`src/rtl/cordic_pkg.sv`:
```
// Shared types and constants for the CORDIC job sequencer.
package cordic_pkg;

  localparam int FLOAT_W = 32;
  localparam logic [FLOAT_W-1:0] FLOAT_QNAN = 32'h7FC00000;

  typedef enum logic [1:0] {
    IDLE  = 2'd0,
    ISSUE = 2'd1,
    WAIT  = 2'd2
  } seq_state_e;

endpackage

```
`src/rtl/sync_fifo.sv`:
```
// Single-clock FIFO, async active-low reset; head entry is read combinationally.
// full_o is registered and stays high for the whole cycle in which count == DEPTH.
module sync_fifo #(
  parameter int DATA_W = 32,
  parameter int DEPTH  = 4
) (
  input  logic                   clk,
  input  logic                   rst,
  input  logic                   push_i,
  input  logic [DATA_W-1:0]      wdata_i,
  input  logic                   pop_i,
  output logic [DATA_W-1:0]      rdata_o,
  output logic                   full_o,
  output logic                   empty_o,
  output logic [$clog2(DEPTH):0] count_o
);

  localparam int AW = $clog2(DEPTH);
  localparam logic [AW:0]   FULL_CNT = (AW+1)'(DEPTH);
  localparam logic [AW:0]   CNT_ONE  = (AW+1)'(1);
  localparam logic [AW-1:0] PTR_ONE  = AW'(1);

  logic [DATA_W-1:0] mem_q [DEPTH];
  logic [AW-1:0]     wr_ptr_q, rd_ptr_q;
  logic [AW:0]       count_q, count_d;
  logic              full_q;
  logic              do_push, do_pop;

  assign do_pop  = pop_i && (count_q != '0);
  // A push into a full FIFO is only legal when the head leaves in the same cycle.
  assign do_push = push_i && (!full_q || do_pop);

  always_comb begin
    count_d = count_q;
    if (do_push && !do_pop) begin
      count_d = count_q + CNT_ONE;
    end else if (do_pop && !do_push) begin
      count_d = count_q - CNT_ONE;
    end
  end

  always_ff @(posedge clk or negedge rst) begin
    if (!rst) begin
      for (int i = 0; i < DEPTH; i++) begin
        mem_q[i] <= '0;
      end
      wr_ptr_q <= '0;
      rd_ptr_q <= '0;
      count_q  <= '0;
      full_q   <= 1'b0;
    end else begin
      if (do_push) begin
        mem_q[wr_ptr_q] <= wdata_i;
        wr_ptr_q        <= wr_ptr_q + PTR_ONE;
      end
      if (do_pop) begin
        rd_ptr_q <= rd_ptr_q + PTR_ONE;
      end
      count_q <= count_d;
      full_q  <= (count_d == FULL_CNT);
    end
  end

  assign rdata_o = mem_q[rd_ptr_q];
  assign full_o  = full_q;
  assign empty_o = (count_q == '0);
  assign count_o = count_q;

endmodule

```
`src/rtl/cordic_sequencer.sv`:
```
// Queues float angles, runs one cordic_top job at a time and buffers {sin,cos} results in order.
// Optional WAIT-state watchdog (quiet-NaN result, sticky err) is built when CORDIC_SEQ_WDT_EN is defined.
module cordic_sequencer
  import cordic_pkg::*;
#(
  parameter int DEPTH   = 4,
  parameter int TIMEOUT = 64
) (
  input  logic               clk,
  input  logic               rst,
  input  logic               in_valid,
  output logic               in_ready,
  input  logic [FLOAT_W-1:0] in_angle,
  output logic               cordic_valid,
  output logic [FLOAT_W-1:0] cordic_angle,
  input  logic               cordic_done,
  input  logic [FLOAT_W-1:0] cordic_sin,
  input  logic [FLOAT_W-1:0] cordic_cos,
  output logic               out_valid,
  input  logic               out_ready,
  output logic [FLOAT_W-1:0] out_sin,
  output logic [FLOAT_W-1:0] out_cos,
  output logic               busy,
  output logic               err
);

  localparam int CW = $clog2(DEPTH) + 1;
  localparam logic [CW:0] DEPTH_C = (CW+1)'(DEPTH);

  seq_state_e state_q, state_d;
  logic [FLOAT_W-1:0] angle_q, angle_d;
  logic done_q, done_rise, wdt_fire;

  logic               ang_push, ang_pop, ang_full, ang_empty;
  logic [FLOAT_W-1:0] ang_rdata;
  logic [CW-1:0]      ang_count;

  logic                 res_push, res_pop, res_full, res_empty;
  logic [2*FLOAT_W-1:0] res_wdata, res_rdata;
  logic [CW-1:0]        res_count;

  logic        inflight, credit_ok;
  logic [CW:0] credit_sum;
  logic        unused_fifo_stat;

  sync_fifo #(.DATA_W(FLOAT_W), .DEPTH(DEPTH)) u_ang_fifo (
    .clk     (clk),
    .rst     (rst),
    .push_i  (ang_push),
    .wdata_i (in_angle),
    .pop_i   (ang_pop),
    .rdata_o (ang_rdata),
    .full_o  (ang_full),
    .empty_o (ang_empty),
    .count_o (ang_count)
  );

  sync_fifo #(.DATA_W(2*FLOAT_W), .DEPTH(DEPTH)) u_res_fifo (
    .clk     (clk),
    .rst     (rst),
    .push_i  (res_push),
    .wdata_i (res_wdata),
    .pop_i   (res_pop),
    .rdata_o (res_rdata),
    .full_o  (res_full),
    .empty_o (res_empty),
    .count_o (res_count)
  );

  assign unused_fifo_stat = ^{ang_count, res_full};

  assign in_ready  = ~ang_full;
  assign ang_push  = in_valid & in_ready;
  assign out_valid = ~res_empty;
  assign res_pop   = out_valid & out_ready;
  assign {out_sin, out_cos} = res_rdata;

  // Reserving a result slot before issuing means a capture can never hit a full FIFO.
  assign inflight   = (state_q != IDLE);
  assign credit_sum = {1'b0, res_count} + {{CW{1'b0}}, inflight};
  assign credit_ok  = (credit_sum < DEPTH_C);

  assign done_rise = cordic_done & ~done_q;

  always_comb begin
    state_d   = state_q;
    angle_d   = angle_q;
    ang_pop   = 1'b0;
    res_push  = 1'b0;
    res_wdata = {cordic_sin, cordic_cos};
    unique case (state_q)
      IDLE: begin
        if (!ang_empty && credit_ok) begin
          state_d = ISSUE;
          angle_d = ang_rdata;
          ang_pop = 1'b1;
        end
      end
      ISSUE: state_d = WAIT;
      WAIT: begin
        if (done_rise) begin
          res_push = 1'b1;
          state_d  = IDLE;
        end else if (wdt_fire) begin
          res_push  = 1'b1;
          res_wdata = {FLOAT_QNAN, FLOAT_QNAN};
          state_d   = IDLE;
        end
      end
      default: state_d = IDLE;
    endcase
  end

  always_ff @(posedge clk or negedge rst) begin
    if (!rst) begin
      state_q <= IDLE;
      angle_q <= '0;
      done_q  <= 1'b0;
    end else begin
      state_q <= state_d;
      angle_q <= angle_d;
      done_q  <= cordic_done;
    end
  end

`ifdef CORDIC_SEQ_WDT_EN
  localparam int WW = $clog2(TIMEOUT + 1);
  localparam logic [WW-1:0] WDT_LAST = WW'(TIMEOUT - 1);
  localparam logic [WW-1:0] WDT_ONE  = WW'(1);

  logic [WW-1:0] wdt_q, wdt_d;
  logic          err_q, err_d;

  // Fires on the edge that would take the count to TIMEOUT, i.e. after TIMEOUT WAIT cycles.
  assign wdt_fire = (state_q == WAIT) && (wdt_q == WDT_LAST);
  assign err_d    = err_q | (wdt_fire & ~done_rise);

  always_comb begin
    wdt_d = wdt_q;
    if (state_q == ISSUE) begin
      wdt_d = '0;
    end else if (state_q == WAIT) begin
      wdt_d = wdt_q + WDT_ONE;
    end
  end

  always_ff @(posedge clk or negedge rst) begin
    if (!rst) begin
      wdt_q <= '0;
      err_q <= 1'b0;
    end else begin
      wdt_q <= wdt_d;
      err_q <= err_d;
    end
  end

  assign err = err_q;
`else
  assign wdt_fire = 1'b0;
  assign err      = 1'b0;
`endif

  assign cordic_valid = (state_q == ISSUE);
  assign cordic_angle = angle_q;
  assign busy         = inflight | ~ang_empty | ~res_empty;

endmodule

```
`config.mk`:
```
export PLATFORM = asap7
export DESIGN_NAME = cordic_sequencer
export DESIGN_NICKNAME = d
export VERILOG_FILES = /design/src/rtl/cordic_pkg.sv /design/src/rtl/sync_fifo.sv /design/src/rtl/cordic_sequencer.sv
export SDC_FILE = /design/constraint.sdc
export NUM_CORES = 1
export LEC_CHECK = 0
export BUFFER_PORTS_ARGS = -buffer_cell BUFx2_ASAP7_75t_R
export CAP_MARGIN = 0
export CELL_PAD_IN_SITES_DETAIL_PLACEMENT = 1
export CELL_PAD_IN_SITES_GLOBAL_PLACEMENT = 1
export CORE_MARGIN = 2.5
export CORE_UTILIZATION = 49
export CORNER = WC
export CTS_CLUSTER_SIZE = 28
export DETAILED_ROUTE_END_ITERATION = 7
export PLACE_DENSITY = 0.89
export SLEW_MARGIN = 25
export SYNTH_ARGS = -nofsm -noshare
export SYNTH_HDL_FRONTEND = slang
export SYNTH_SLANG_ARGS = --single-unit
```
`constraint.sdc`:
```
# times in ps, capacitances in fF
create_clock -name clk -period 625 [get_ports clk]
set_input_delay 93.75 -clock clk [delete_from_list [all_inputs] [get_ports clk]]
set_output_delay 93.75 -clock clk [all_outputs]
set_load 2 [all_outputs]
```
`asap7_excerpts/config.mk`:
```
# Excerpt of asap7/config.mk
# The design's config.mk overrides what is set with ?=.
export DONT_USE_CELLS          = *x1p*_ASAP7* *xp*_ASAP7*
export DONT_USE_CELLS          += SDF* ICG*
export MIN_ROUTING_LAYER       ?= M2
export MIN_CLK_ROUTING_LAYER   ?= M4
export MAX_ROUTING_LAYER       ?= M7
```
`asap7_excerpts/tech.lef`:
```
# Excerpt of asap7/lef/asap7_tech_1x_201209.lef
LAYER M2
  TYPE ROUTING ;
  DIRECTION HORIZONTAL ;
  WIDTH 0.018 ;
  PITCH 0.045 0.036 ;
END M2
LAYER M3
  TYPE ROUTING ;
  DIRECTION VERTICAL ;
  PITCH 0.036 ;
  WIDTH 0.018 ;
END M3
LAYER M4
  TYPE ROUTING ;
  DIRECTION HORIZONTAL ;
  PITCH 0.048 ;
  WIDTH 0.024 ;
END M4
LAYER M5
  TYPE ROUTING ;
  DIRECTION VERTICAL ;
  PITCH 0.048 ;
  WIDTH 0.024 ;
END M5
LAYER M6
  TYPE ROUTING ;
  DIRECTION HORIZONTAL ;
  PITCH 0.064 ;
  WIDTH 0.032 ;
END M6
LAYER M7
  TYPE ROUTING ;
  DIRECTION VERTICAL ;
  PITCH 0.064 ;
  WIDTH 0.032 ;
  TYPE ROUTING ;
  DIRECTION VERTICAL ;
END M7
# Excerpt of asap7/lef/asap7sc7p5t_28_R_1x_220121a.lef
SITE asap7sc7p5t
  CLASS CORE ;
  SIZE 0.054 BY 0.270 ;
END asap7sc7p5t
```
`asap7_excerpts/setRC.tcl`:
```
# Excerpt of asap7/setRC.tcl
# kohm/um and fF/um, for estimates until the routed wires are extracted.
set_layer_rc -layer M2 -resistance 4.62311E-02 -capacitance 1.84542E-01
set_layer_rc -layer M3 -resistance 3.63251E-02 -capacitance 1.53955E-01
set_layer_rc -layer M4 -resistance 2.03083E-02 -capacitance 1.89434E-01
set_layer_rc -layer M5 -resistance 1.93005E-02 -capacitance 1.71593E-01
set_layer_rc -layer M6 -resistance 1.18619E-02 -capacitance 1.76146E-01
set_layer_rc -layer M7 -resistance 1.25311E-02 -capacitance 1.47030E-01
set_wire_rc -signal -resistance 3.23151E-02 -capacitance 1.73323E-01
set_wire_rc -clock -resistance 5.13971E-02 -capacitance 1.44549E-01
```
`asap7_excerpts/cells.lib`:
```
/* Excerpt of the cell library that the flow read, with its values unchanged. It holds, for a
   selection of cell families, the type with the most total area after synthesis of run 1. Some
   cells of the worst setup path after layout of run 1 are included. Delay tables are given for some
   arcs of that path. Of an arc's conditions, only those that set its delay on the path are kept.
   Units and nominal conditions, the same in each file, are given once. Everything else is left out.
   */
/* asap7/lib/NLDM/asap7sc7p5t_AO_RVT_SS_nldm_211120.lib.gz */
library (asap7sc7p5t_AO_RVT_SS_nldm_211120) {
  delay_model : table_lookup;
  capacitive_load_unit (1,ff);
  leakage_power_unit : "1pW";
  time_unit : "1ps";
  voltage_unit : "1V";
  input_threshold_pct_fall : 50;
  input_threshold_pct_rise : 50;
  nom_temperature : 100;
  nom_voltage : 0.63;
  output_threshold_pct_fall : 50;
  output_threshold_pct_rise : 50;
  slew_lower_threshold_pct_fall : 10;
  slew_lower_threshold_pct_rise : 10;
  slew_upper_threshold_pct_fall : 90;
  slew_upper_threshold_pct_rise : 90;
  operating_conditions (PVT_0P63V_100C) {
    process : 1;
    temperature : 100;
    voltage : 0.63;
  }
  cell (AO21x1_ASAP7_75t_R) {
    area : 0.08748;
    leakage_power () {
      value : 1595.57;
    }
    pin (Y) {
      direction : output;
      function : "(A1 * A2) + (B)";
    }
    pin (A1) {
      direction : input;
      capacitance : 0.514506;
    }
    pin (A2) {
      direction : input;
      capacitance : 0.528252;
    }
    pin (B) {
      direction : input;
      capacitance : 0.529141;
    }
  }
}
/* asap7/lib/NLDM/asap7sc7p5t_OA_RVT_SS_nldm_211120.lib.gz */
library (asap7sc7p5t_OA_RVT_SS_nldm_211120) {
  lu_table_template (delay_template_7x7_x1) {
    variable_1 : input_net_transition;
    variable_2 : total_output_net_capacitance;
  }
  cell (OA211x2_ASAP7_75t_R) {
    area : 0.11664;
    pin (Y) {
      direction : output;
      function : "(A1 * B * C) + (A2 * B * C)";
      timing () {
        related_pin : "B";
        timing_sense : positive_unate;
        timing_type : combinational;
        when : "(A1 * A2 * C)";
        cell_fall (delay_template_7x7_x1) {
          index_1 ("5, 10, 20, 40, 80, 160, 320");
          index_2 ("1.44, 2.88, 5.76, 11.52, 23.04, 46.08, 92.16");
          values ( \
            "52.6754, 58.8834, 68.6641, 84.8274, 114.046, 170.411, 282.341", \
            "54.3689, 60.5942, 70.3764, 86.6268, 115.854, 172.225, 284.156", \
            "57.5715, 63.7942, 73.5612, 89.8033, 119.07, 175.448, 287.356", \
            "64.5959, 70.8144, 80.6286, 96.8584, 126.142, 182.533, 294.458", \
            "79.7972, 85.8514, 95.6142, 111.83, 141.093, 197.478, 309.389", \
            "105.545, 112.206, 122.343, 138.857, 168.102, 224.511, 336.308", \
            "141.372, 148.87, 160.256, 177.742, 207.79, 264.297, 376.009" \
          );
        }
      }
    }
    pin (A1) {
      direction : input;
      capacitance : 0.452518;
    }
    pin (A2) {
      direction : input;
      capacitance : 0.481403;
    }
    pin (B) {
      direction : input;
      capacitance : 0.364942;
    }
    pin (C) {
      direction : input;
      capacitance : 0.375156;
    }
  }
}
/* asap7/lib/NLDM/asap7sc7p5t_SEQ_RVT_SS_nldm_220123.lib */
library (asap7sc7p5t_SEQ_RVT_SS_nldm_220123) {
  lu_table_template (delay_template_7x7) {
    variable_1 : input_net_transition;
    variable_2 : total_output_net_capacitance;
  }
  cell (DFFASRHQNx1_ASAP7_75t_R) {
    area : 0.37908;
    leakage_power () {
      value : 4004.39;
    }
    pin (QN) {
      direction : output;
      function : "IQN";
      timing () {
        related_pin : "CLK";
        timing_sense : non_unate;
        timing_type : rising_edge;
        cell_rise (delay_template_7x7) {
          index_1 ("5, 10, 20, 40, 80, 160, 320");
          index_2 ("0.72, 1.44, 2.88, 5.76, 11.52, 23.04, 46.08");
          values ( \
            "75.4111, 83.5419, 97.0244, 119.339, 158.132, 232.379, 380.235", \
            "77.2531, 85.3986, 98.8772, 121.191, 159.987, 234.236, 382.081", \
            "80.9714, 89.1247, 102.605, 124.919, 163.711, 237.961, 385.814", \
            "87.9139, 96.0466, 109.524, 131.846, 170.7, 245.036, 392.446", \
            "98.813, 106.946, 120.426, 142.748, 181.592, 255.913, 403.476", \
            "114.235, 122.371, 135.837, 158.144, 196.988, 271.286, 418.959", \
            "135.732, 143.872, 157.338, 179.663, 218.5, 292.651, 440.443" \
          );
        }
      }
    }
    pin (CLK) {
      direction : input;
      capacitance : 0.433982;
    }
    pin (D) {
      direction : input;
      capacitance : 0.527811;
    }
    pin (RESETN) {
      direction : input;
      capacitance : 0.704025;
    }
    pin (SETN) {
      direction : input;
      capacitance : 1.02641;
    }
    ff (IQN,IQNN) {
      clear : "!SETN";
      clocked_on : "CLK";
      next_state : "!D";
      preset : "!RESETN";
    }
  }
}
/* asap7/lib/NLDM/asap7sc7p5t_SIMPLE_RVT_SS_nldm_211120.lib.gz */
library (asap7sc7p5t_SIMPLE_RVT_SS_nldm_211120) {
  cell (NOR2x1_ASAP7_75t_R) {
    area : 0.08748;
    leakage_power () {
      value : 1352.53;
    }
    pin (Y) {
      direction : output;
      function : "(!A * !B)";
    }
    pin (A) {
      direction : input;
      capacitance : 0.940205;
    }
    pin (B) {
      direction : input;
      capacitance : 0.955654;
    }
  }
}
```
---- After elaboration in Yosys (flattened, before gate mapping) ----
Index checks and enable logic that the tools add are counted.
operators by class
  multiplexer cells ....................... 23
  order comparisons ....................... 7
  eq/ne operators ......................... 6
  bitwise logic cells ..................... 13
  add/sub/neg operators ................... 9
  reductions and logical operators ........ 28
operators with widths
  cell                                                                   count
  256-bit bitwise mux                                                    1
  64-bit 2-to-1 mux                                                      3
  64-bit binary-select mux with 2-bit select                             1
  128-bit bitwise mux                                                    1
  64-bit demux with 2-bit select                                         1
  32-bit 2-to-1 mux                                                      3
  32-bit binary-select mux with 2-bit select                             1
  32-bit demux with 2-bit select                                         1
  3-bit >= comparator (second input constant)                            4
  3-bit 2-to-1 mux                                                       4
  2-bit NOT with 3-bit output                                            4
  1-bit logical AND                                                      11
  2-bit by 1-bit adder with 2-bit output (second input constant)         4
  1-bit zero test                                                        7
  3-bit by 1-bit adder with 3-bit output (second input constant)         2
  3-bit == test (second input constant)                                  2
  3-bit zero test                                                        2
  3-bit by 1-bit < comparator with 1-bit output (second input constant)  2
  2-bit one-hot mux with 3 select lines                                  1
  3-bit nonzero test                                                     2
  3-bit by 1-bit subtractor with 3-bit output (second input constant)    2
  3-bit by 1-bit adder with 4-bit output                                 1
  4-bit by 3-bit < comparator with 1-bit output (second input constant)  1
  1-bit 2-to-1 mux                                                       4
  11 further kinds                                                       21
storage, ports and cells
  register bits ........................... 435
  word-level logic and storage cells ...... 105
  input bits .............................. 101
  output and inout bits ................... 101

---- Longest topological paths before layout ----
Gate-level depths: netlist of run 1.
  depth in word-level cells ............... 14
  mapped depth ............................ 8
  depth with buffers taken out ............ 6

---- Modules after synthesis ----
A second synthesis of run 1 with hierarchy kept.
second synthesis, totals
  cells, all modules ...................... 2,185
  area, all modules ....................... 326.009 µm²
modules (own cells, without submodules)
  module                  times used  seq. area each (µm²)  cells each  area each (µm²)
  sync_fifo (u_res_fifo)  1           100.077               1,313       198.463
  sync_fifo (u_ang_fifo)  1           51.555                712         104.305
  cordic_sequencer        1           13.268                160         23.241

---- Least setup slack after synthesis of run 1 ----
Ideal clock, no wire load.
  path kind ............................... reg-to-reg
  start point ............................. reg u_res_fifo.count_q[1] (netlist: u_res_fifo.count_o[1])
  end point ............................... reg u_res_fifo.mem_q[132] (netlist name)
  cell stages (with the launch flop) ...... 8
  library setup time ...................... 34.1 ps
  clock period less this slack ............ 450.1 ps
  data arrival time ....................... 416.0 ps
  required time ........................... 590.9 ps
  path slack .............................. 174.9 ps
  cells stage by stage .................... DFFASRHQNx1 NAND3x2 AO21x2 AND4x2 BUFx6f BUFx12f OR2x2 OA21x2
between the ends
  word-level cells in the longest chain between the ends .. 6
  elaborated cells on any way between the ends .. 7
RTL lines
  item                             line                    RTL
  from (decl)                      sync_fifo.sv:25         logic [AW:0] count_q, count_d;
  from (signal assigned)           sync_fifo.sv:59         count_q <= count_d;
  3-bit zero test                  sync_fifo.sv:66         assign empty_o = (count_q == '0);
  1-bit NOT                        cordic_sequencer.sv:74  assign out_valid = ~res_empty;
  via out_valid                    cordic_sequencer.sv:19  output logic out_valid,
  1-bit AND                        cordic_sequencer.sv:75  assign res_pop = out_valid & out_ready;
  1-bit logical AND                sync_fifo.sv:29         assign do_pop = pop_i && (count_q != '0);
  1-bit logical OR                 sync_fifo.sv:31         assign do_push = push_i && (!full_q || do_pop);
  1-bit logical AND                sync_fifo.sv:31
  to (signal, indexed assignment)  sync_fifo.sv:53         mem_q[wr_ptr_q] <= wdata_i;
  to (decl)                        sync_fifo.sv:23         logic [DATA_W-1:0] mem_q [DEPTH];
The timed path passes the listed nets, and every way through them passes these cells.
A chain may end at the register's enable or synchronous reset.

---- Worst setup path in the final report of run 1 ----
  start point ............................. reg u_res_fifo.rd_ptr_q[0]
  end point ............................... out out_sin[3]
between the ends
  word-level cells in the longest chain between the ends .. 4
RTL lines
  item                                                   line                    RTL
  from (decl)                                            sync_fifo.sv:24         logic [AW-1:0] wr_ptr_q, rd_ptr_q;
  from (signal assigned)                                 sync_fifo.sv:57         rd_ptr_q <= rd_ptr_q + PTR_ONE;
  2-bit NOT with 3-bit output (implied by the code)      sync_fifo.sv:64         assign rdata_o = mem_q[rd_ptr_q];
  64-bit binary-select mux with 2-bit select             sync_fifo.sv:64
  64-bit 2-to-1 mux (implied by the code) (2 in series)  sync_fifo.sv:64
  to (decl)                                              cordic_sequencer.sv:21  output logic [FLOAT_W-1:0] out_sin,
Every way passes these cells. The select of a mux whose other input is x is not followed.

---- The excerpt's cells in the synthesized netlist of run 1 ----
instances and area
  cell type                      count  total area (µm²)
  DFFASRHQNx1                    435    164.900
  NOR2x1                         444    38.841
  AO21x1                         326    28.518
  OA211x2                        98     11.431
  types not in the excerpt (28)  876    77.055
  all cells                      2,179  320.745

---- Cell delays on the worst setup path of the routed design of run 1 ----
Loads are pin plus wire capacitance. Wire resistance can move a delay away from a plain table lookup.
launch
  path kind ............................... reg-to-output
  clock arrival at the launching flip-flop .. 137.7 ps
arcs
  cell type    timing arc  transitions   input wire delay (ps)  input transition (ps)  load (fF)  arc delay (ps)
  DFFASRHQNx1  CLK to QN   rise to rise  0.0                    22.4                   2.48       99.6
  BUFx6f       A to Y      rise to rise  0.1                    57.0                   16.90      51.0
  BUFx6f       A to Y      rise to rise  4.6                    52.2                   22.48      53.9
  NAND2x1      B to Y      rise to fall  9.2                    70.8                   0.55       19.9
  OA211x2      B to Y      fall to fall  0.0                    22.4                   0.64       55.0
  AO21x1       B to Y      fall to fall  0.0                    20.3                   1.50       39.8
  BUFx2        A to Y      fall to fall  0.2                    25.0                   2.92       39.2
at the end point
  data arrival time ....................... 510.9 ps
  required time ........................... 531.2 ps
  path slack .............................. 20.4 ps

==> reports/qor.csv, run 1 <==
metric,value,unit
status,completed,
dr.pass1.iters,5,
synth_top_cells_by_area,"DFFASRHQNx1, NOR2x1, AO21x1",
synth_common_cells,"NOR2x1, DFFASRHQNx1, AO21x1, INVx1, AO21x2",
diodes,0,
power_frac_seq,37.8,%
nets,2955,
fin_skew,15.1,ps
synth_ff_type,DFFASRHQNx1,
grt_pass1_vias,21300,
period_share,96.7,%
hpwl,4890,µm
grt.overflow.total,0,
drv_slew,0,
die_w,30.6,µm
dpl_worst_slack,87.1,ps
netSwitchingFraction,35.1,%
fp.coreArea,648,µm²
worst_setup_path_end_kind,primary output,
routed_via_density,7.07,
htreeDepth,1,
critPathRequiredTime,531,ps
cts_made_buffers,26,
cts_setup_buffers,0,
combPwrFrac,48.4,%
hold_path_class,primary input to flop,
syn_area_per_cell,0.147,µm²
cts_buffer_depth,3,
rows,94,
grtUsageTotal,9.42,%
setup_ws,20.4,ps
grt_use_m4,2.01,%
portBuffers,200,
areaGrowthSynthToFinish,15.7,%
syn_inst,2179,
critical_path_class,flop to primary output,
slew_headroom,32.2,%
power.static_leakage,3.23,µW
yosysTopAreaCellShare,51.4,%
cts_root_buffer,BUFx8,
grt_pass1_wl,11700,µm
timing.max_cap.violations,0,
crit_arrival,511,ps
synthesis.area,321,µm²
busiest_layer,M3,
p_clk_share,13.8,%
m2_usage,20.6,%
vias,22000,
p_int,2420,µW
crit_fanout,25,
fin_crit,605,ps
grt_max_degree,74,
crit_path_start_kind,flop,
ys_ff_latch,435,
async_reset_ff_share,100,%
worst_ir_drop_vdd,3950,µV
cts.clk_slew.worst_paths,24,ps
reg2reg_from,u_res_fifo.count_o[2],
p_per_area,10100,nW/µm²
clk-insertion-delay-late,140,ps
synth_most_common_cell,NOR2x1,
seq_area_frac_synth,51.4,%
die-area,935,µm²
ys_types,32,
startpoint,u_res_fifo.rd_ptr_q[0],
min_from,in_angle[25],
cts_sinks,435,
cts_tree,built,
final-setup-viol-count,0,
drc_errors,0,
post-route-util,57.2,%
initial_core_util,49.5,%
yosysWarnings,1,
report.final.hold_viol_count,0,
antenna_left,0,
fmax,1650,MHz
m3_usage,21.3,%
die_y,30.6,µm
switchingPower,1310,µW
wl_per_cell,2.44,µm
drt_iter0_markers,581,
rsz0062_at_grt,yes,
place_congestion,0.540,
worstMarginPinSlew,217,ps
yosysTopAreaCell,DFFASRHQNx1,
ios,202,
finalWirelength,7580,µm
layout-drive-gt1-share,28.6,%
==> layout make-up <==
type,count,area (µm²)
Multi-Input combinational cell,1356,128
Timing Repair Buffer,371,31.2
Tap cell,236,6.88
Clock buffer,43,11.0
Clock inverter,5,0.394
Fill cell,4542,277
Sequential cell,435,165
Tie cell,436,19.1
Inverter,228,10.0
==> sequential cells by signal, indices dropped and copies added, names as in the netlist <==
register / cells
u_res_fifo.count_o: 3
u_ang_fifo.wr_ptr_q: 2
u_res_fifo.rd_ptr_q: 2
u_ang_fifo.full_o: 1
u_ang_fifo.count_o: 3
state_q: 2
u_ang_fifo.rd_ptr_q: 2
u_res_fifo.full_o: 1
u_res_fifo.mem_q: 256
u_res_fifo.wr_ptr_q: 2
u_ang_fifo.mem_q: 128
cordic_angle: 32
done_q: 1
==> worst paths after layout <==
kind | cells after the start | endpoint | slack [ps]
min | 3 | u_ang_fifo.mem_q[25] | 16
min in group asynchronous | 3 | u_res_fifo.mem_q[55] | 24
max reg2reg | 5 | u_res_fifo.mem_q[247] | 76
max in group asynchronous | 5 | u_res_fifo.mem_q[184] | 456
max | 6 | out_sin[3] | 20
min reg2reg | 2 | cordic_angle[6] | 106
==> stage by stage <==
step	area, µm²	power, µW	instances	TNS, ps	hold slack (ps)
3_3_place_gp	349	3130	2952	0	106
5_1_grt	371	3870	3110	-0.405	7.87
4_1_cts	368	3720	3100	-17.1	5.93
6_report	371	3730	3110	0	15.9
3_5_place_dp	349	3180	2952	0	106
2_1_floorplan	340	2840	2613	0	65.5
==> logic make-up after synthesis <==
| family | after synthesis | share of synthesized area [%] |
|---|---|---|
| other cells | 2 | 0.0273 |
| compound gates | 687 | 21.1 |
| simple gates | 658 | 18.1 |
| buf+inv | 386 | 8.81 |
| xor+xnor | 11 | 0.550 |
| flops | 435 | 51.4 |
==> timing repair <==
item	4_1_cts	5_1_grt
hold buffers	100	0
gates cloned	0	0
setup endpoints to repair	51	62
endpoints found under the hold margin	431	0
==> critical path, cell delays in order (launching register included) <==
cell and delay [ps]:
DFFASRHQNx1 100, BUFx6f 51, BUFx6f 54, NAND2x1 20, OA211x2 55, AO21x1 40
BUFx2 39
==> power groups by stage <==
stage                     Combinational (µW)  Clock (µW)  Sequential (µW)
after CTS                               1790         520             1410
final                                   1810         516             1410
after global routing                    1900         537             1430
after detailed placement                1760           0             1420
after floorplan                         1460           0             1380
after global placement                  1720           0             1410
==> cells in the final DEF (no fill, tap or decap), types with 12 or more instances in the layout <==
| cell | instances |
|---|---|
| AND2x2 | 37 |
| AND3x1 | 30 |
| AO21x1 | 326 |
| AO21x2 | 219 |
| AO221x1 | 16 |
| BUFx10 | 12 |
| BUFx16f | 26 |
| BUFx2 | 318 |
| BUFx3 | 13 |
| BUFx5 | 12 |
| BUFx6f | 13 |
| DFFASRHQNx1 | 435 |
| INVx1 | 225 |
| NAND2x1 | 107 |
| NOR2x1 | 444 |
| OA211x2 | 98 |
| OA21x2 | 24 |
| OR3x1 | 22 |
| TIEHIx1 | 435 |
==> metal layers <==
metal,part of all wire [%],up-vias,wire length (µm)
M5,2.8,0,210
M7,0,-,0
M6,0,0,0
M3,53,1355,4050
M2,33,12500,2520
M4,11,166,804
M1,-,7977,-
Power figures use the tool's default switching activity.
==> run 2: changes to the inputs <==
--- a/config.mk
+++ b/config.mk
@@ -14,6 +14,7 @@
 export CORNER = WC
 export CTS_CLUSTER_SIZE = 28
 export DETAILED_ROUTE_END_ITERATION = 7
+export GPL_TIMING_DRIVEN = 0
 export PLACE_DENSITY = 0.89
 export SLEW_MARGIN = 25
 export SYNTH_ARGS = -nofsm -noshare
==> run 2 against run 1 <==
  * Worst setup slack got worse by 8.8 ps
  * Combinational power increased by 4%
  * Die area unchanged
  * Count of clock-buffer cells in the layout decreased by 3
  * Global-route usage increased by 1.3 points
  * Critical path depth increased by 1
  * Hold slack got worse by 5.6 ps
  * Utilization increased by 2.0 points
  * First-iteration DRC count decreased by 20%
  * Largest power group unchanged
==> reports/qor.csv, run 2 (synthesis results as in run 1) <==
metric,value,unit,change
grtUsageTotal,10.7,%,+1.3 points
cp_top_family,buffers and inverters,,
max_stage_delay,81,ps,-19 ps
worstMarginPinSlew,122,ps,-94.7 ps
combPwrFrac,49.8,%,+1.4 points
switchingPower,1370,µW,+4.4%
regMostFlops,u_res_fifo.mem_q,,
p_per_area,9890,nW/µm²,-1.7%
multi_input_area,128,µm²,unchanged
grt_max_degree,54,,-27%
crit_arrival,520,ps,+9 ps
final-setup-viol-count,0,,unchanged
fmax,1630,MHz,-1.4%
timing.max_cap.violations,0,,unchanged
crit_fanout,10,,-60%
drc_errors,0,,unchanged
cts.clk_slew.worst_paths,24,ps,about the same
hold_slack,10.3,ps,-5.57 ps
die_y,30.6,µm,unchanged
p_clk_share,13.2,%,-0.6 points
critPathRequiredTime,531,ps,about the same
period_share,98.1,%,+1.4 points
worst_ir_drop_vdd,3280,µV,-17%
crit_path_start_kind,flop,,
cts_tree,built,,
cts_made_buffers,26,,unchanged
largest_reg_flops,256,,unchanged
hold_path_class,primary input to async pin,,
critical_path_class,flop to primary output,,
netSwitchingFraction,36.1,%,+0.95 points
final_cell_mix,"NOR2x1, DFFASRHQNx1, TIEHIx1",,
clk-insertion-delay-late,143,ps,+3 ps
portBuffers,199,,-0.50%
fin_skew,16.1,ps,+0.967 ps
routed_via_density,7.25,,+2.6%
grt_use_m4,2.41,%,+0.40 points
fin_crit,613,ps,+8.76 ps
status,completed,,
areaGrowthSynthToFinish,19.6,%,
place_congestion,0.565,,+4.6%
wl_per_cell,2.68,µm,+9.9%
nets,3049,,+3.2%
worst_setup_path_end_kind,primary output,,
grt_pass1_wl,12900,µm,+10%
diodes,0,,unchanged
power.total,3790,µW,+1.6%
initial_core_util,49.5,%,unchanged
fillers,4593,,+1.1%
power.static_leakage,3.69,µW,+14%
die-area,935,µm²,unchanged
cp_num_buf_inv,4,,+1
finalWirelength,8580,µm,+13%
ios,202,,unchanged
hpwl,6090,µm,+24%
cts_sinks,435,,unchanged
htreeDepth,1,,unchanged
drv_slew,0,,unchanged
layout-drive-gt1-share,30.8,%,+2.2 points
cts_buffer_depth,3,,unchanged
dr.pass1.iters,4,,-1
slew_headroom,61.8,%,+30 points
grt_pass1_vias,22200,,+4.4%
seqCellArea,165,µm²,unchanged
rows,94,,unchanged
layout_commonest_cell,NOR2x1,,
fp.coreArea,648,µm²,unchanged
grt.overflow.total,0,,unchanged
power_frac_seq,37.1,%,-0.7 points
vias,23200,,+5.7%
busiest_layer,M3,,
die_w,30.6,µm,unchanged
antenna_left,0,,unchanged
crit_chain,BUFx2 > BUFx6f > BUFx6f > NAND2x1 > OA211x2 > AO21x1 > BUFx2,,
drt_iter0_markers,464,,-20%
m2_usage,23.0,%,+2.4 points
p_int,2420,µW,+0.11%
report.final.hold_viol_count,0,,unchanged
cp_slowest_cell,DFFASRHQNx1,,
cts_root_buffer,BUFx8,,
m3_usage,24.5,%,+3.2 points
## run 2: cell count changes in the layout (fill, tap and decap cells not counted), moves of 6 or more
cell and change:
BUFx2 +68, BUFx12f +23, BUFx24 +8, BUFx10 -6, BUFx3 +6, BUFx6f +6, BUFx8 -6
## run 2: path summary, 6_finish.rpt
| path | from | slack (ps) | end | depth (start not counted) |
|---|---|---|---|---|
| max | u_res_fifo.rd_ptr_q[0] | 12 | out_sin[28] | 7 |
| min | rst | 10 | u_res_fifo.mem_q[43] | 3 |
| max reg2reg | u_res_fifo.count_o[1] | 127 | u_res_fifo.mem_q[156] | 7 |
| min reg2reg | cordic_angle[6] | 106 | cordic_angle[6] | 2 |
| max in group asynchronous | rst | 358 | u_ang_fifo.mem_q[109] | 6 |
| min in group clk | in_angle[8] | 13 | u_ang_fifo.mem_q[40] | 3 |
## run 2: area by class of cell
| class | instances | area share (%) |
|---|---|---|
| flip-flops and latches | 435 | 43.0 |
| multi-input cells | 1356 | 33.2 |
| repair buffers | 307 | 6.64 |
| tie cells | 436 | 4.97 |
| plain buffers | 158 | 4.91 |
| clock buffers | 40 | 2.62 |
| inverters | 228 | 2.60 |
| well taps | 236 | 1.79 |
| clock inverters | 8 | 0.255 |
## run 2: repair_timing
| item | in CTS | in global routing |
|---|---|---|
| setup endpoints to repair | 64 | 49 |
| setup buffers | 0 | 0 |
| endpoints found under the hold margin | 425 | 0 |
| hold buffers | 100 | 0 |
## run 2: per-stage QoR
step | TNS [ps] | instance area [µm²] | setup WS [ps] | utilization (%) | cells
2_1_floorplan | 0 | 340 | 175 | - | 2613
3_3_place_gp | -364960 | 361 | -896 | 55.7 | 3048
3_5_place_dp | 0 | 365 | 104 | 56.3 | 3056
4_1_cts | 0 | 383 | 0.262 | 59.2 | 3204
5_1_grt | -0.998 | 384 | -0.604 | 59.2 | 3204
6_report | 0 | 384 | 11.6 | 59.2 | 3204
## run 2: power groups by stage
stage | sequential, µW | combinational [µW] | clock, µW
after floorplan | 1380 | 1460 | 0
after global placement | 1420 | 1810 | 0
after detailed placement | 1410 | 1850 | 0
after CTS | 1400 | 1880 | 502
after global routing | 1420 | 1980 | 522
final | 1410 | 1890 | 500
## run 2: worst reg2reg max path, delay by kind of cell (launching register included)
kind	cells	stage delay, ps
flip-flops	1	130
AND/OR/NAND/NOR	2	120
buffers and inverters	3	118
AO/OA/AOI/OAI	2	93
## run 2: layer usage
layer  up-vias  wire [µm]
M7           -          0
M6           0          0
M5           2        214
M4         169        987
M3        1714       4630
M2       13200       2750
M1        8165          -
==> run 3: changes to the inputs <==
--- a/config.mk
+++ b/config.mk
@@ -10,12 +10,12 @@
 export CELL_PAD_IN_SITES_DETAIL_PLACEMENT = 1
 export CELL_PAD_IN_SITES_GLOBAL_PLACEMENT = 1
 export CORE_MARGIN = 2.5
-export CORE_UTILIZATION = 49
+export CORE_UTILIZATION = 35
 export CORNER = WC
 export CTS_CLUSTER_SIZE = 28
 export DETAILED_ROUTE_END_ITERATION = 7
 export GPL_TIMING_DRIVEN = 0
-export PLACE_DENSITY = 0.89
+export PLACE_DENSITY = 0.69
 export SLEW_MARGIN = 25
 export SYNTH_ARGS = -nofsm -noshare
 export SYNTH_HDL_FRONTEND = slang
==> run 3 against run 2 <==
  * Global-route usage fell by 2.5 points
  * Critical path type unchanged
  * Utilization fell by 16 points
  * Register-to-register slack improved by 2 ps
  * Largest cell class unchanged
  * Die area rose by 33%
  * Combinational power barely moved
==> reports/qor.csv, run 3 (synthesis results as in run 1) <==
metric,value,unit,change
status,completed,,
crit_arrival,505,ps,-15 ps
rsz0062_at_grt,no,,
critical_path_class,flop to primary output,,
worst_setup_path_end_kind,primary output,,
areaGrowthSynthToFinish,20.7,%,
cp_slowest_cell,DFFASRHQNx1,,
antenna_left,0,,unchanged
period_share,95.8,%,-2.4 points
grt_pass1_wl,12900,µm,+0.22%
nets,3053,,+0.13%
hpwl,6270,µm,+3.1%
timing.max_cap.violations,0,,unchanged
rows,111,,+18%
hold-path-cell-count,3,,
die-area,1240,µm²,+33%
cts_sinks,435,,unchanged
regMostFlops,u_res_fifo.mem_q,,
crit_chain,BUFx6f > BUFx3 > BUFx4f > AO21x1 > AO21x1 > BUFx2,,
crit_fanout,10,,unchanged
tns,0,ps,unchanged
vias,22700,,-2.4%
fp.coreArea,905,µm²,+40%
p_int,2440,µW,+0.92%
ios,202,,unchanged
final-setup-viol-count,0,,unchanged
place_congestion,0.568,,+0.42%
routed-wl-m4,704,µm,-29%
fin_skew,16.6,ps,+0.499 ps
p_per_area,9840,nW/µm²,-0.51%
cts.clk_slew.worst_paths,28,ps,+4 ps
max_stage_delay,95,ps,+14 ps
post-place-cells,3099,,+1.4%
cts_buffer_depth,3,,unchanged
drc_errors,0,,unchanged
path_depth,6,,-1
combPwrFrac,49.5,%,-0.3 points
wl_m2,3270,µm,+19%
fillers,5603,,+22%
power_frac_seq,36.7,%,-0.4 points
drt_iter0_markers,435,,-6.3%
die_y,35.3,µm,+15%
cts_setup_buffers,0,,unchanged
grtUsageTotal,8.18,%,-2.5 points
initial_core_util,35.5,%,-14 points
largest_reg_flops,256,,unchanged
report.final.hold_viol_count,0,,unchanged
grt.overflow.total,0,,unchanged
final_cell_mix,"NOR2x1, DFFASRHQNx1, TIEHIx1",,
fmax,1670,MHz,+2.5%
place_area,366,µm²,+0.42%
htreeDepth,1,,unchanged
drv_slew,0,,unchanged
crit_top_cell,AO21x1,,
worstMarginPinSlew,116,ps,-5.68 ps
portBuffers,199,,unchanged
diodes,0,,unchanged
cp_top_family,buffers and inverters,,
grt_max_degree,55,,+1.9%
instances_no_fill,3251,,+1.5%
layout-drive-gt1-share,30.9,%,+0.12 points
crit_path_start_kind,flop,,
cts_tree,built,,
hold_path_class,primary input to flop,,
power.static_leakage,3.73,µW,+1.0%
grt_pass1_vias,21600,,-2.6%
hold_slack,7.32,ps,-2.99 ps
layout_commonest_cell,NOR2x1,,
wl_per_cell,2.68,µm,+0.14%
switchingPower,1360,µW,-0.64%
cts_made_buffers,28,,+7.7%
final_cell_area,387,µm²,+0.87%
clk-insertion-delay-late,145,ps,+2 ps
cts_root_buffer,BUFx8,,
netSwitchingFraction,35.7,%,-0.36 points
critPathRequiredTime,531,ps,about the same
slew_headroom,63.6,%,+1.8 points
routed_via_density,6.98,,-3.8%
cp_num_buf_inv,4,,unchanged
power.total,3810,µW,+0.36%
dr.pass1.iters,5,,+1
finalWirelength,8720,µm,+1.6%
fin_crit,599,ps,-14.7 ps
wl_m3,4460,µm,-3.6%
die_w,35.3,µm,+15%
rr_worst_depth,6,,-1
p_clk_share,13.8,%,+0.6 points
worst_ir_drop_vdd,4230,µV,+29%
run 3: changes by cell type in the layout (fill, tap and decap cells not counted), moves of 2 or more:
| cell | before | now |
|---|---|---|
| BUFx10 | 6 | 3 |
| BUFx12f | 28 | 30 |
| BUFx16f | 24 | 27 |
| BUFx2 | 386 | 379 |
| BUFx4f | 2 | 4 |
| BUFx6f | 19 | 21 |
| BUFx8 | 5 | 8 |
| INVx4 | 1 | 3 |
run 3: metal layers:
metal / track usage [%] / part of all wire, %
M7: 0 / 0
M6: 0 / 0.034
M5: 1.57 / 3.3
M4: 1.70 / 8.1
M3: 17.8 / 51
M2: 18.4 / 37
run 3: worst paths after layout:
path                                         from               endpoint  slack [ps]
setup / recovery           u_res_fifo.rd_ptr_q[0]            out_sin[20]          26
setup reg to reg            u_res_fifo.count_o[1]  u_res_fifo.mem_q[239]         128
hold / removal                       in_angle[14]   u_ang_fifo.mem_q[78]           7
min in group asynchronous                     rst  u_res_fifo.mem_q[162]           9
max in group asynchronous                     rst   u_ang_fifo.mem_q[40]         312
hold reg to reg                  cordic_angle[11]       cordic_angle[11]         105
run 3: final cells by class:
class                      count  area (µm²)  share of cell area (%)
buffer                       158        19.4                    5.03
clock buffer                  39        10.4                    2.69
clock inverter                12        1.78                   0.460
inverter                     228        9.99                    2.58
multi-input combinational   1356         128                    32.9
sequential                   435         165                    42.6
tap                          278        8.11                    2.09
tie                          436        19.1                    4.93
timing repair buffer         309        25.9                    6.68
run 3: worst min-delay path, stage by stage:
cell	delay, ps
BUFx2	23
BUFx2	31
AO21x1	32
run 3: repair_timing:
action                     CTS  global route
setup endpoints to repair   64            37
hold buffers               100             1
hold endpoints to repair   424             1
run 3: power by group through the flow:
stage | Combinational (µW) | Sequential (µW) | Clock [µW]
after floorplan | 1460 | 1380 | 0
after global placement | 1840 | 1420 | 0
after detailed placement | 1870 | 1410 | 0
after CTS | 1900 | 1400 | 534
after global routing | 1990 | 1420 | 553
final | 1890 | 1400 | 524
run 3: metrics by stage:
step           utilization, %  setup slack [ps]
6_report                 42.8              26.3
5_1_grt                  42.8            0.0410
4_1_cts                  42.7              4.19
3_5_place_dp             40.5              84.0
3_3_place_gp             40.1              -961
2_1_floorplan               -               175
